[src/rtl/frame_sequencer.sv]
// frame_sequencer: APU frame-sequencer timebase.
// Steps 0..7 advance once per sequencer period. The registered strobes are
// length (steps 0,2,4,6), sweep (steps 2,6) and envelope (step 7), together
// with a 50% duty fs_clk square wave.
// Optional feature macro: FS_EXT_DIV_EN. When it is defined, the falling edge
// of the external div_bit replaces the internal CLK_DIV counter.
module frame_sequencer #(
  parameter int CLK_DIV = 8192
) (
  input  logic       clk,
  input  logic       reset,
  input  logic       apu_en,
`ifdef FS_EXT_DIV_EN
  input  logic       div_bit,
`endif
  output logic [2:0] step,
  output logic       fs_clk,
  output logic       length_tick,
  output logic       sweep_tick,
  output logic       env_tick
);

  // Strobe decode of a step value, packed as {length, sweep, envelope}
  function automatic logic [2:0] decode_strobes(input logic [2:0] s);
    logic [2:0] d;
    d[2] = (s[0] == 1'b0);
    d[1] = (s == 3'd2) || (s == 3'd6);
    d[0] = (s == 3'd7);
    return d;
  endfunction

  logic [2:0] step_r;
  logic       fs_clk_r;
  logic [2:0] strobe_r;      // {length, sweep, envelope}
  logic       tick_s;
  logic       fs_next_s;
  logic [2:0] step_next_s;
  logic [2:0] strobe_next_s;

`ifdef FS_EXT_DIV_EN
  logic div_last_r;

  // Track div_bit every cycle, idle included, so enabling never fakes an edge
  always_ff @(posedge clk) begin
    if (reset) begin
      div_last_r <= 1'b0;
    end else begin
      div_last_r <= div_bit;
    end
  end

  // Tick on a sampled falling edge of div_bit; fs_clk follows the delayed bit
  always_comb begin
    tick_s    = apu_en && div_last_r && !div_bit;
    fs_next_s = div_bit;
  end
`else
  localparam int CNT_W = (CLK_DIV > 2) ? $clog2(CLK_DIV) : 1;
  localparam logic [CNT_W-1:0] CNT_MAX = CNT_W'(CLK_DIV - 1);
  localparam logic [CNT_W-1:0] CNT_HALF = CNT_W'(CLK_DIV / 2);

  logic [CNT_W-1:0] cnt_r;
  logic [CNT_W-1:0] cnt_next_s;

  // Period counter: tick on the last count, fs_clk high for the first half
  always_comb begin
    tick_s     = 1'b0;
    cnt_next_s = {CNT_W{1'b0}};
    if (apu_en && (cnt_r == CNT_MAX)) begin
      tick_s     = 1'b1;
      cnt_next_s = {CNT_W{1'b0}};
    end else begin
      tick_s     = 1'b0;
      cnt_next_s = cnt_r + CNT_W'(1);
    end
    fs_next_s = (cnt_next_s < CNT_HALF);
  end

  // Counter register; idle or reset discards any partial period
  always_ff @(posedge clk) begin
    if (reset || !apu_en) begin
      cnt_r <= {CNT_W{1'b0}};
    end else begin
      cnt_r <= cnt_next_s;
    end
  end
`endif

  // Next step and the strobes decoded from that new step
  always_comb begin
    step_next_s   = step_r;
    strobe_next_s = 3'b000;
    if (tick_s) begin
      step_next_s   = step_r + 3'd1;
      strobe_next_s = decode_strobes(step_next_s);
    end else begin
      step_next_s   = step_r;
      strobe_next_s = 3'b000;
    end
  end

  // Output registers; step parks at 7 so the first step entered is 0
  always_ff @(posedge clk) begin
    if (reset || !apu_en) begin
      step_r   <= 3'd7;
      fs_clk_r <= 1'b0;
      strobe_r <= 3'b000;
    end else begin
      step_r   <= step_next_s;
      fs_clk_r <= fs_next_s;
      strobe_r <= strobe_next_s;
    end
  end

  assign step        = step_r;
  assign fs_clk      = fs_clk_r;
  assign length_tick = strobe_r[2];
  assign sweep_tick  = strobe_r[1];
  assign env_tick    = strobe_r[0];

endmodule
[config.mk]
export PLATFORM = asap7
export DESIGN_NAME = frame_sequencer
export DESIGN_NICKNAME = d
export VERILOG_FILES = /design/src/rtl/frame_sequencer.sv
export SDC_FILE = /design/constraint.sdc
export NUM_CORES = 1
export LEC_CHECK = 0
export BUFFER_PORTS_ARGS = -buffer_cell BUFx3_ASAP7_75t_R
export CAP_MARGIN = 20
export CORE_MARGIN = 3
export CORE_UTILIZATION = 55
export CORNER = BC
export DETAILED_ROUTE_END_ITERATION = 16
export PLACE_DENSITY = 0.86
export SLEW_MARGIN = 20
export SYNTH_ARGS = -nofsm -noshare
export SYNTH_HDL_FRONTEND = slang
export SYNTH_SLANG_ARGS = --single-unit
[constraint.sdc]
# times in ps, capacitances in fF
create_clock -name clk -period 240 [get_ports clk]
set_input_delay 12 -clock clk [delete_from_list [all_inputs] [get_ports clk]]
set_output_delay 12 -clock clk [all_outputs]
set_load 1 [all_outputs]
After elaboration in Yosys (flattened, before gate mapping)
Index checks and enable logic that the tools add are counted.

word-level totals
  register bits = 20
  memories kept = 0
  ROM bits = 0
  bits in latches = 0
  logic and storage cells = 20
  input port bits = 3
  memory bits (writable) = 0
  output and inout bits = 7

cells by class
  shifts and indexed selects = 0
  $add $sub $neg = 2
  reduce and logical (&&, ||, !) cells = 5
  magnitude comparators = 1
  divide/modulo/power cells = 0
  bitwise logic cells = 2
  $mul = 0
  equal/unequal tests = 4
  multiplexer cells = 2

operator list
  kind                                           number
  adder 13 x 1 -> 13 bit, second input constant  1
  == test 13 bit, second input constant          1
  < comparator 13 bit, second input constant     1
  two-way mux 13 bit                             1
  == test 3 bit, second input constant           2
  adder 3 x 1 -> 3 bit, second input constant    1
  == test 3 x 2 -> 1 bit, second input constant  1
  logical OR 1 bit                               2
  inverter 1 bit                                 2
  OR reduction 2 bit                             1
  logical AND 1 bit                              1
  logical NOT 1 bit                              1
  two-way mux 1 bit                              1

Longest topological paths before layout
Gate-level depths: netlist of the first run.

  word-level depth = 5
  mapped depth = 6

Worst setup path before layout of the first run
OpenSTA, ideal clock, no wires.

  path kind = register -> register
  from = reg cnt_r[0]
  to = reg cnt_r[9]
  arrival = 168.0 ps
  required time = 225.0 ps
  path buffers = 2
  stages on the path, launching flop included = 7
  path slack = 56.9 ps
  cell sequence = DFFHQNx1 > OR5x1 > BUFx3 > OR3x1 > BUFx6f > XOR2x2 > AND2x2

on the way
  cells in the longest elaborated chain, start to end = 3

ends and longest elaborated chain
  item                                                            line  source
  start, declared                                                 62    logic [CNT_W-1:0] cnt_r;
  start signal, assigned                                          82    cnt_r <= {CNT_W{1'b0}};
  start signal, assigned                                          84    cnt_r <= cnt_next_s;
  branches (longest 2 deep; another with adder 13 x 1 -> 13 bit)  --
  two-way mux 13 bit *                                            69    if (apu_en && (cnt_r == CNT_MAX)) begin

Every way passes the cells marked *.
A chain may end at the register's enable or synchronous reset.

Worst setup path in the final report of the first run
Same ends and word-level chain as after synthesis.

==> results of run 1 <==
## layout make-up
class	count	share of cell area, %
tap	32	6.57
multi-input combinational	57	41.2
timing repair buffer	10	6.06
clock buffer	4	2.36
inverter	9	2.77
sequential	20	41.1
## stage by stage
step	util (%)	area [µm²]	setup WS, ps	hold slack, ps
floorplan	-	12.3	56.9	20.4
global placement	68.0	13.8	46.0	36.1
detailed placement	68.0	13.8	42.7	36.5
CTS	70.0	14.2	46.6	0.923
global route	70.0	14.2	42.2	4.31
finish	70.0	14.2	45.4	2.03
## critical path, stage by stage, from the launching register on
cell,delay (ps)
DFFHQNx1,51
OR5x1,49
OR3x1,42
XOR2x2,31
AND2x2,14
## what timing repair did
item	CTS	global route
hold endpoints to repair	2	0
endpoints found under the setup margin	0	0
hold buffers	1	0
## flip-flops by register name (all words and copies together) (netlist names)
register,cells
cnt_r,13
fs_clk,1
step,3
strobe_r,3
## metal layers
metal / global-route usage [%] / up-vias / routed length (µm)
M6: 0 / 0 / 0
M7: 0 / - / 0
M1: - / 322 / -
M4: 1.06 / 9 / 9
M2: 4.42 / 390 / 77
M3: 3.73 / 24 / 85
M5: 1.04 / 0 / 7
## how the worst min path moves through the flow
stage / cells past startpoint / to / startpoint / slack, ps
5_1_grt: 4 / cnt_r[12]$_SDFF_PP0_ / reset / 4
4_1_cts: 4 / cnt_r[12]$_SDFF_PP0_ / reset / 0.9
2_1_floorplan: 2 / cnt_r[12]$_SDFF_PP0_ / apu_en / 20
3_3_place_gp: 3 / cnt_r[12]$_SDFF_PP0_ / apu_en / 36
6_report: 4 / cnt_r[12]$_SDFF_PP0_ / reset / 2
3_5_place_dp: 3 / cnt_r[12]$_SDFF_PP0_ / apu_en / 36
## logic make-up (layout without fill, tap and decap cells)
family / after synthesis / in the layout / synth area share, %
flip-flops: 20 / 20 / 47.4
XOR/XNOR: 3 / 3 / 3.91
AND/OR/NAND/NOR: 40 / 40 / 31.2
buffers and inverters: 11 / 23 / 5.09
AO/OA/AOI/OAI: 14 / 14 / 12.4
## placed cells by master, fill, tap and decap left out
cell | netlist | routed
AND2x2 | 6 | 6
AND3x1 | 5 | 5
AND3x2 | 3 | 3
AND4x1 | 1 | 1
AO21x1 | 1 | 1
AO21x2 | 1 | 1
AOI21x1 | 2 | 2
BUFx2 | 0 | 4
BUFx3 | 1 | 9
BUFx4f | 0 | 1
DFFHQNx1 | 20 | 20
INVx1 | 9 | 9
NAND2x1 | 5 | 5
NOR2x1 | 3 | 3
NOR3x1 | 1 | 1
OA211x2 | 1 | 1
OA21x2 | 4 | 4
OAI21x1 | 5 | 5
OR2x4 | 2 | 2
OR3x1 | 8 | 8
OR3x4 | 1 | 1
OR4x1 | 3 | 3
OR4x2 | 1 | 1
OR5x1 | 1 | 1
XOR2x2 | 3 | 3
## power by group
group           total (W)  internal (W)  switching, W
clock network   0.0000664     0.0000270     0.0000394
registers        0.000126      0.000125   0.000000984
logic          0.00000807    0.00000413    0.00000393
==> results.tsv, run 1 <==
metric	value	unit
peak supply drop	4820	µV
vias in the first global route	714	
final setup fails	0	
largest net degree at the start of global routing	12	
R2R depth	4	
residual overflow from global routing	0	
power consumption	0.000201	W
r2r setup slk	45	ps
FF+latch area	5.83	µm²
slew margin rel.	85.9	%
leading area contributor after synthesis	DFFHQNx1	
endpoint class of the critical path	register	
CP Launch Point	cnt_r[0]$_SDFF_PP0_	
Cell Count Post-Placement	127	
final std cells w/o fill	132	
cell with the most instances after synthesis	DFFHQNx1	
DR iter-0 viols	9	
leakage power	8.90	nW
endpoints failing hold	0	
filler instances	107	
Synth async-reset ratio	0	%
DRC Markers	0	
cts repair resizes	0	
Startpoint Class	register	
Avg WL per Cell	1.37	µm
CTS Buf Count	3	
synthesized area	12.3	µm²
Yosys Warn Count	1	
final WL	181	µm
Max Freq	5.14	GHz
RSZ-0062 raised after global routing	false	
Row Count	16	
worst-path maximum fanout	7	
Port Buf Inserts	9	
via count	745	
Die Y	10.7	µm
clock buffer depth	2	
core footprint	20.3	µm²
syn_nets	91	
clock latency on the worst-skew pair	34	ps
CTS tree	built	
fraction of layout cells with a size suffix above 1	36.0	%
status	finished, final reports clean	
CP Data Arrival Time	224	ps
synth top area cells	DFFHQNx1 (47%), OR3x1 (5.7%), OAI21x1 (4.7%)	
crit path time final	195	ps
clock-pin slew on the worst setup and hold paths	26	ps
PD cells	14100	nW/µm²
Total Routing Usage GR	2.09	%
register area share after synthesis	47.4	%
n_diodes	0	
CP Class	register to register	
cell count after synthesis	88	
area of the multi-input gates	5.85	µm²
antenna-violating nets left	0	
Synth top area share	47.4	%
Netlist cell types	24	
Commonest cells post-synth	DFFHQNx1 (20), INVx1 (9), OR3x1 (8), AND2x2 (6)	
DIE AREA	115	µm²
chip width	10.7	µm
Hold Path Class	primary input to register	
number of max-cap violations	0	
Tcrit/Tclk final	81.1	%
Setup TNS Final	0	ps
Root Driver	BUFx2	
Post-CTS Setup Bufs	0	
R2R Path End	cnt_r[9]$_SDFF_PP0_	
Layout Nets	104	
first-pass GRT wire length	303	µm
Pre-antenna DRT Iters	2	
clk sink count	20	
Worst Tran Pin Value	45.2	ps
Setup crit end	cnt_r[9]$_SDFF_PP0_	
clock skew	2.51	ps
Syn Area/Cell	0.140	µm²
GPL Wtd Cong	0.493	
Initial Util	60.6	%
final slew viol count	0	
Required @ worst endpoint	269	ps
Most used DFF post-synth	DFFHQNx1	
Reg-to-Reg Start	cnt_r[0]$_SDFF_PP0_	
register bit total from synthesis	20	
I/O pin total	10	
dpl hpwl	142	µm
H-tree lvl count	1	
vias per cell	5.64	
area growth from synthesis to layout	15.4	%
No activity file was read; power rests on OpenSTA's default activity.
==> run 2: changes to the inputs <==
--- a/config.mk
+++ b/config.mk
@@ -5,6 +5,7 @@
 export SDC_FILE = /design/constraint.sdc
 export NUM_CORES = 1
 export LEC_CHECK = 0
+export ABC_AREA = 1
 export BUFFER_PORTS_ARGS = -buffer_cell BUFx3_ASAP7_75t_R
 export CAP_MARGIN = 20
 export CORE_MARGIN = 3
==> constraint.sdc (replaced) <==
# times in ps, capacitances in fF
create_clock -name clk -period 199 [get_ports clk]
set_input_delay 9.95 -clock clk [delete_from_list [all_inputs] [get_ports clk]]
set_output_delay 9.95 -clock clk [all_outputs]
set_load 1 [all_outputs]
==> run 2 against run 1 <==
Effect of this change:
- non-clock buffer count stayed put
- worst hold slack better by 6.5 ps
- power is 17% higher
- area after synthesis is 11% higher
- combinational power is 29% higher
- via count is 2.6% higher
- critical endpoint is now cnt_r[8]$_SDFF_PP0_
==> results.tsv, run 2 <==
metric	value	unit	change
Final Util	69.9	%	about the same
syn_nets	103		+13%
CP Class	register to register		
DR iter-0 viols	5		-4
Total Routing Usage GR	2.19	%	+0.11 points
residual overflow from global routing	0		unchanged
Initial Util	60.4	%	-0.26 points
Yosys Warn Count	1		unchanged
Layout Nets	118		+13%
DRC Markers	0		unchanged
Max Freq	5.36	GHz	+4.2%
Sw Ratio	24.1	%	+2.1 points
Synth async-reset ratio	0	%	unchanged
clock latency on the worst-skew pair	35	ps	about the same
chip width	11.0	µm	+2.3%
area of the multi-input gates	7.13	µm²	+22%
Port Buf Inserts	9		unchanged
slew margin rel.	82.2	%	-3.7 points
commonest non-fill, non-tap cell in the layout	NOR2x1		
status	finished, final reports clean		
Final Instance Area	15.8	µm²	+11%
H-tree lvl count	1		unchanged
endpoint class of the critical path	register		
final WL	205	µm	+13%
Die Y	11.0	µm	+2.3%
register area share after synthesis	42.8	%	-4.6 points
dpl cell area	15.5	µm²	+12%
antenna-violating nets left	0		unchanged
clock power share	31.0	%	-2.0 points
leading area contributor after synthesis	DFFHQNx1		
Commonest cells post-synth	NOR2x1 (21), DFFHQNx1 (20), INVx1 (15), NAND2x1 (8), AND2x2 (5)		
Most used DFF post-synth	DFFHQNx1		
Avg WL per Cell	1.39	µm	+1.0%
vias in the first global route	826		+16%
PD cells	14900	nW/µm²	+5.6%
max reg flops	13		unchanged
Worst Tran Pin Value	56.9	ps	+11.7 ps
cell with the most instances after synthesis	NOR2x1		
Required @ worst endpoint	223	ps	-47 ps
Pre-antenna DRT Iters	2		unchanged
clock skew	3.92	ps	+1.41 ps
register bit total from synthesis	20		unchanged
Netlist cell types	20		-17%
CTS Hold Bufs	0		-1
Synth top area share	42.8	%	-4.6 points
Setup TNS Final	0	ps	unchanged
first-pass GRT wire length	345	µm	+14%
synth top area cells	DFFHQNx1 (43%), NOR2x1 (13%), NAND2x1 (5.1%)		
clock-pin slew on the worst setup and hold paths	28	ps	+2 ps
worst-path maximum fanout	9		+2
Root Driver	BUFx2		
via count	764		+2.6%
area growth from synthesis to layout	15.8	%	
largest net degree at the start of global routing	13		+1
CTS Buf Count	3		unchanged
final setup fails	0		unchanged
crit path time final	187	ps	-7.92 ps
DRT M2 WL	77	µm	unchanged
power consumption	0.000236	W	+17%
CTS tree	built		
peak supply drop	4970	µV	+3.1%
Syn Area/Cell	0.136	µm²	-2.6%
Hold Path Class	primary input to register		
filler instances	112		+4.7%
cts repair resizes	0		unchanged
Row Count	17		+1
Int Power	0.000179	W	+14%
vias per cell	5.16		-8.5%
GPL Wtd Cong	0.485		-1.5%
CP Data Arrival Time	210	ps	-14 ps
Startpoint Class	register		
synthesized area	13.6	µm²	+11%
number of max-cap violations	0		unchanged
Tcrit/Tclk final	93.8	%	+13 points
core footprint	22.6	µm²	+11%
RSZ-0062 raised after global routing	false		
I/O pin total	10		unchanged
leakage power	9.35	nW	+5.0%
dpl hpwl	172	µm	+21%
cell count after synthesis	100		+14%
clock buffer depth	2		unchanged
endpoints failing hold	0		unchanged
most frequent cells in the layout	NOR2x1 (21), DFFHQNx1 (20), INVx1 (15), BUFx3 (10), NAND2x1 (8)		
clk sink count	20		unchanged
Reg power frac	64.6	%	+1.7 points
NetSw	0.0000568	W	+28%
n_diodes	0		unchanged
final slew viol count	0		unchanged
Routed M3 length	103	µm	+21%
fraction of layout cells with a size suffix above 1	32.5	%	-3.5 points
FF+latch area	5.83	µm²	unchanged
routed wl M4	12	µm	+33%
Post-CTS Setup Bufs	0		unchanged
DIE AREA	120	µm²	+4.6%
Top reg by flops	cnt_r		
Comb power frac	4.4	%	+0.4 points
[run 2: cell types whose count changed after synthesis, moves of 4 or more]
| cell | delta |
|---|---|
| NOR2x1 | +18 |
| OAI21x1 | -4 |
| OR3x1 | -8 |
| NAND2x2 | +4 |
| AND4x2 | +4 |
| INVx1 | +6 |
[run 2: final cells by class]
cell class	count	area share (%)
Clock buffer	3	1.39
Timing Repair Buffer	10	5.55
Multi-Input combinational cell	65	45.2
Clock inverter	1	0.462
Inverter	15	4.16
Tap cell	34	6.28
Sequential cell	20	37.0
[run 2: power by group through the flow]
stage	Sequential, W	Combinational [W]	Clock (W)
floorplan	0.000158	0.00000779	0
global placement	0.000158	0.0000103	0
detailed placement	0.000158	0.0000104	0
CTS	0.000152	0.0000105	0.0000728
global route	0.000152	0.0000109	0.0000785
finish	0.000152	0.0000104	0.0000731
[run 2: path summary, 6_finish.rpt]
path | from | endpoint | slack (ps) | cells past startpoint
hold / removal | apu_en | step[2]$_SDFFE_PP1P_ | 8 | 5
setup reg to reg | cnt_r[0]$_SDFF_PP0_ | cnt_r[8]$_SDFF_PP0_ | 12 | 6
setup / recovery | cnt_r[0]$_SDFF_PP0_ | cnt_r[8]$_SDFF_PP0_ | 12 | 6
hold reg to reg | step[2]$_SDFFE_PP1P_ | step[2]$_SDFFE_PP1P_ | 47 | 2
[run 2: through the flow]
stage	worst slack, ps	hold slack (ps)	cells
after CTS	14.1	8.88	148
after detailed placement	12.3	45.4	144
after global placement	16.8	43.7	144
final	12.3	8.49	148
after floorplan	24.2	36.6	100
after global routing	6.20	9.11	148
[run 2: layer usage]
layer	GRT usage, %	vias up	share of wire (%)
M7	0	-	0
M2	3.89	402	38
M4	1.18	11	5.9
M5	1.05	0	5.4
M6	0	0	0
M1	-	334	-
M3	4.52	17	50
[run 2: worst max-delay path: stages (launching register included)]
cell	delay (ps)
DFFHQNx1	50
NOR2x2	18
NAND2x2	21
NOR3x2	21
NAND2x2	22
NAND2x2	23
AOI21x1	14
[run 2: logic make-up after synthesis]
logic type / share of synthesized area [%]
AND/OR/NAND/NOR: 44.0
flip-flops: 42.8
buffers and inverters: 4.82
AO/OA/AOI/OAI: 4.82
XOR/XNOR: 3.53
==> run 3: changes to the inputs <==
--- a/config.mk
+++ b/config.mk
@@ -9,10 +9,10 @@
 export BUFFER_PORTS_ARGS = -buffer_cell BUFx3_ASAP7_75t_R
 export CAP_MARGIN = 20
 export CORE_MARGIN = 3
-export CORE_UTILIZATION = 55
+export CORE_UTILIZATION = 40
 export CORNER = BC
 export DETAILED_ROUTE_END_ITERATION = 16
-export PLACE_DENSITY = 0.86
+export PLACE_DENSITY = 0.68
 export SLEW_MARGIN = 20
 export SYNTH_ARGS = -nofsm -noshare
 export SYNTH_HDL_FRONTEND = slang
==> run 3 against run 2 <==
Effect of this change:
- worst hold slack better by 1.7 ps
- sequential share of layout area is 0.51 points lower
- first-iteration DRC count increased by 40%
- cell count rose by 4.1%
- clock-buffer cell count increased by 1
- maximum frequency is 2.9% higher
- register-to-register slack better by 5 ps
- power grew 2.7%
- non-clock buffer count unchanged
- via count is 2.1% lower
- critical endpoint unchanged
- largest cell class unchanged
==> results.tsv, run 3 (synthesis results as in run 2) <==
metric	value	unit	change
final slew viol count	0		unchanged
final setup fails	0		unchanged
Hold Path Class	primary input to register		
Worst Tran Pin Value	57.0	ps	+0.0492 ps
I/O pin total	10		unchanged
DRC Markers	0		unchanged
cts repair resizes	0		unchanged
vias in the first global route	748		-9.4%
filler instances	170		+52%
CTS Hold Bufs	0		unchanged
Post-CTS Setup Bufs	0		unchanged
Top reg by flops	cnt_r		
H-tree lvl count	1		unchanged
status	finished, final reports clean		
worst-path maximum fanout	9		unchanged
residual overflow from global routing	0		unchanged
Root Driver	BUFx2		
r2r setup slk	18	ps	+5 ps
Row Count	20		+3
core footprint	31.2	µm²	+38%
fraction of layout cells with a size suffix above 1	32.5	%	unchanged
CTS Buf Count	3		unchanged
clock skew	2.72	ps	-1.20 ps
area growth from synthesis to layout	17.4	%	
n_diodes	0		unchanged
largest net degree at the start of global routing	12		-1
Final Util	51.3	%	-19 points
leakage power	9.39	nW	+0.41%
Tcrit/Tclk final	91.1	%	-2.7 points
Max Freq	5.51	GHz	+2.9%
final WL	188	µm	-8.3%
peak supply drop	6660	µV	+34%
Initial Util	43.6	%	-17 points
vias per cell	4.86		-5.9%
Startpoint Class	register		
dpl hpwl	157	µm	-8.8%
Avg WL per Cell	1.22	µm	-12%
CTS tree	built		
clk sink count	20		unchanged
most frequent cells in the layout	NOR2x1 (21), DFFHQNx1 (20), INVx1 (15), BUFx3 (10), NAND2x1 (8)		
DIE AREA	140	µm²	+16%
DR iter-0 viols	7		+2
chip width	11.8	µm	+7.8%
clock buffer depth	2		unchanged
Pre-antenna DRT Iters	2		unchanged
clock latency on the worst-skew pair	34	ps	about the same
first-pass GRT wire length	328	µm	-4.9%
crit path time final	181	ps	-5.35 ps
via count	748		-2.1%
max reg flops	13		unchanged
slew margin rel.	82.2	%	about the same
CP Data Arrival Time	207	ps	-3 ps
clock-pin slew on the worst setup and hold paths	26	ps	-2 ps
Required @ worst endpoint	225	ps	+2 ps
RSZ-0062 raised after global routing	false		
Layout Nets	118		unchanged
final std cells w/o fill	154		+4.1%
Cell Count Post-Placement	150		+4.2%
Setup TNS Final	0	ps	unchanged
CP Class	register to register		
endpoints failing hold	0		unchanged
endpoint class of the critical path	register		
antenna-violating nets left	0		unchanged
commonest non-fill, non-tap cell in the layout	NOR2x1		
PD cells	15100	nW/µm²	+1.3%
GPL Wtd Cong	0.477		-1.8%
Port Buf Inserts	9		unchanged
dpl cell area	15.7	µm²	+1.1%
Die Y	11.8	µm	+7.8%
Total Routing Usage GR	1.83	%	-0.36 points
Final Instance Area	16.0	µm²	+1.4%
number of max-cap violations	0		unchanged
-- run 3: final timing paths --
path | start | to | depth (start not counted)
worst min register to register | step[2]$_SDFFE_PP1P_ | step[2]$_SDFFE_PP1P_ | 2
worst max register to register | cnt_r[0]$_SDFF_PP0_ | cnt_r[8]$_SDFF_PP0_ | 6
worst min-delay path | apu_en | step[2]$_SDFFE_PP1P_ | 5
worst max-delay path | cnt_r[0]$_SDFF_PP0_ | cnt_r[8]$_SDFF_PP0_ | 6
-- run 3: critical path, stage by stage (launching register included) --
cell and delay [ps]:
DFFHQNx1 49, NOR2x2 19, NAND2x2 21, NOR3x2 21, NAND2x2 22, NAND2x2 24
AOI21x1 14
-- run 3: cell type report --
cell class              instances  area (µm²)  share of cell area (%)
multi-input cells              65        7.13                    44.6
well taps                      40        1.17                    7.29
clock buffers                   4       0.335                    2.10
repair buffers                 10       0.875                    5.47
flip-flops and latches         20        5.83                    36.5
inverters                      15       0.656                    4.10
-- run 3: per-stage QoR --
step | setup WS (ps) | hold slack (ps) | total power (W)
CTS | 16.9 | 9.64 | 0.000243
floorplan | 24.2 | 36.6 | 0.000166
global placement | 15.9 | 43.5 | 0.000169
finish | 17.7 | 10.2 | 0.000242
detailed placement | 13.3 | 43.4 | 0.000169
global route | 7.42 | 9.73 | 0.000250
-- run 3: power by group --
group | total (W) | switching, W | leakage [nW] | internal [W]
Combinational | 0.0000103 | 0.00000607 | 6.01 | 0.00000425
Clock | 0.0000797 | 0.0000471 | 0.217 | 0.0000326
Sequential | 0.000152 | 0.000000967 | 3.17 | 0.000151
-- run 3: layer usage --
layer | vias to the layer above | wire [µm] | track usage (%)
M7 | - | 0 | 0
M6 | 0 | 0 | 0
M5 | 0 | 5 | 0.527
M4 | 11 | 12 | 1.07
M3 | 18 | 92 | 3.51
M2 | 384 | 77 | 3.83
M1 | 335 | - | -
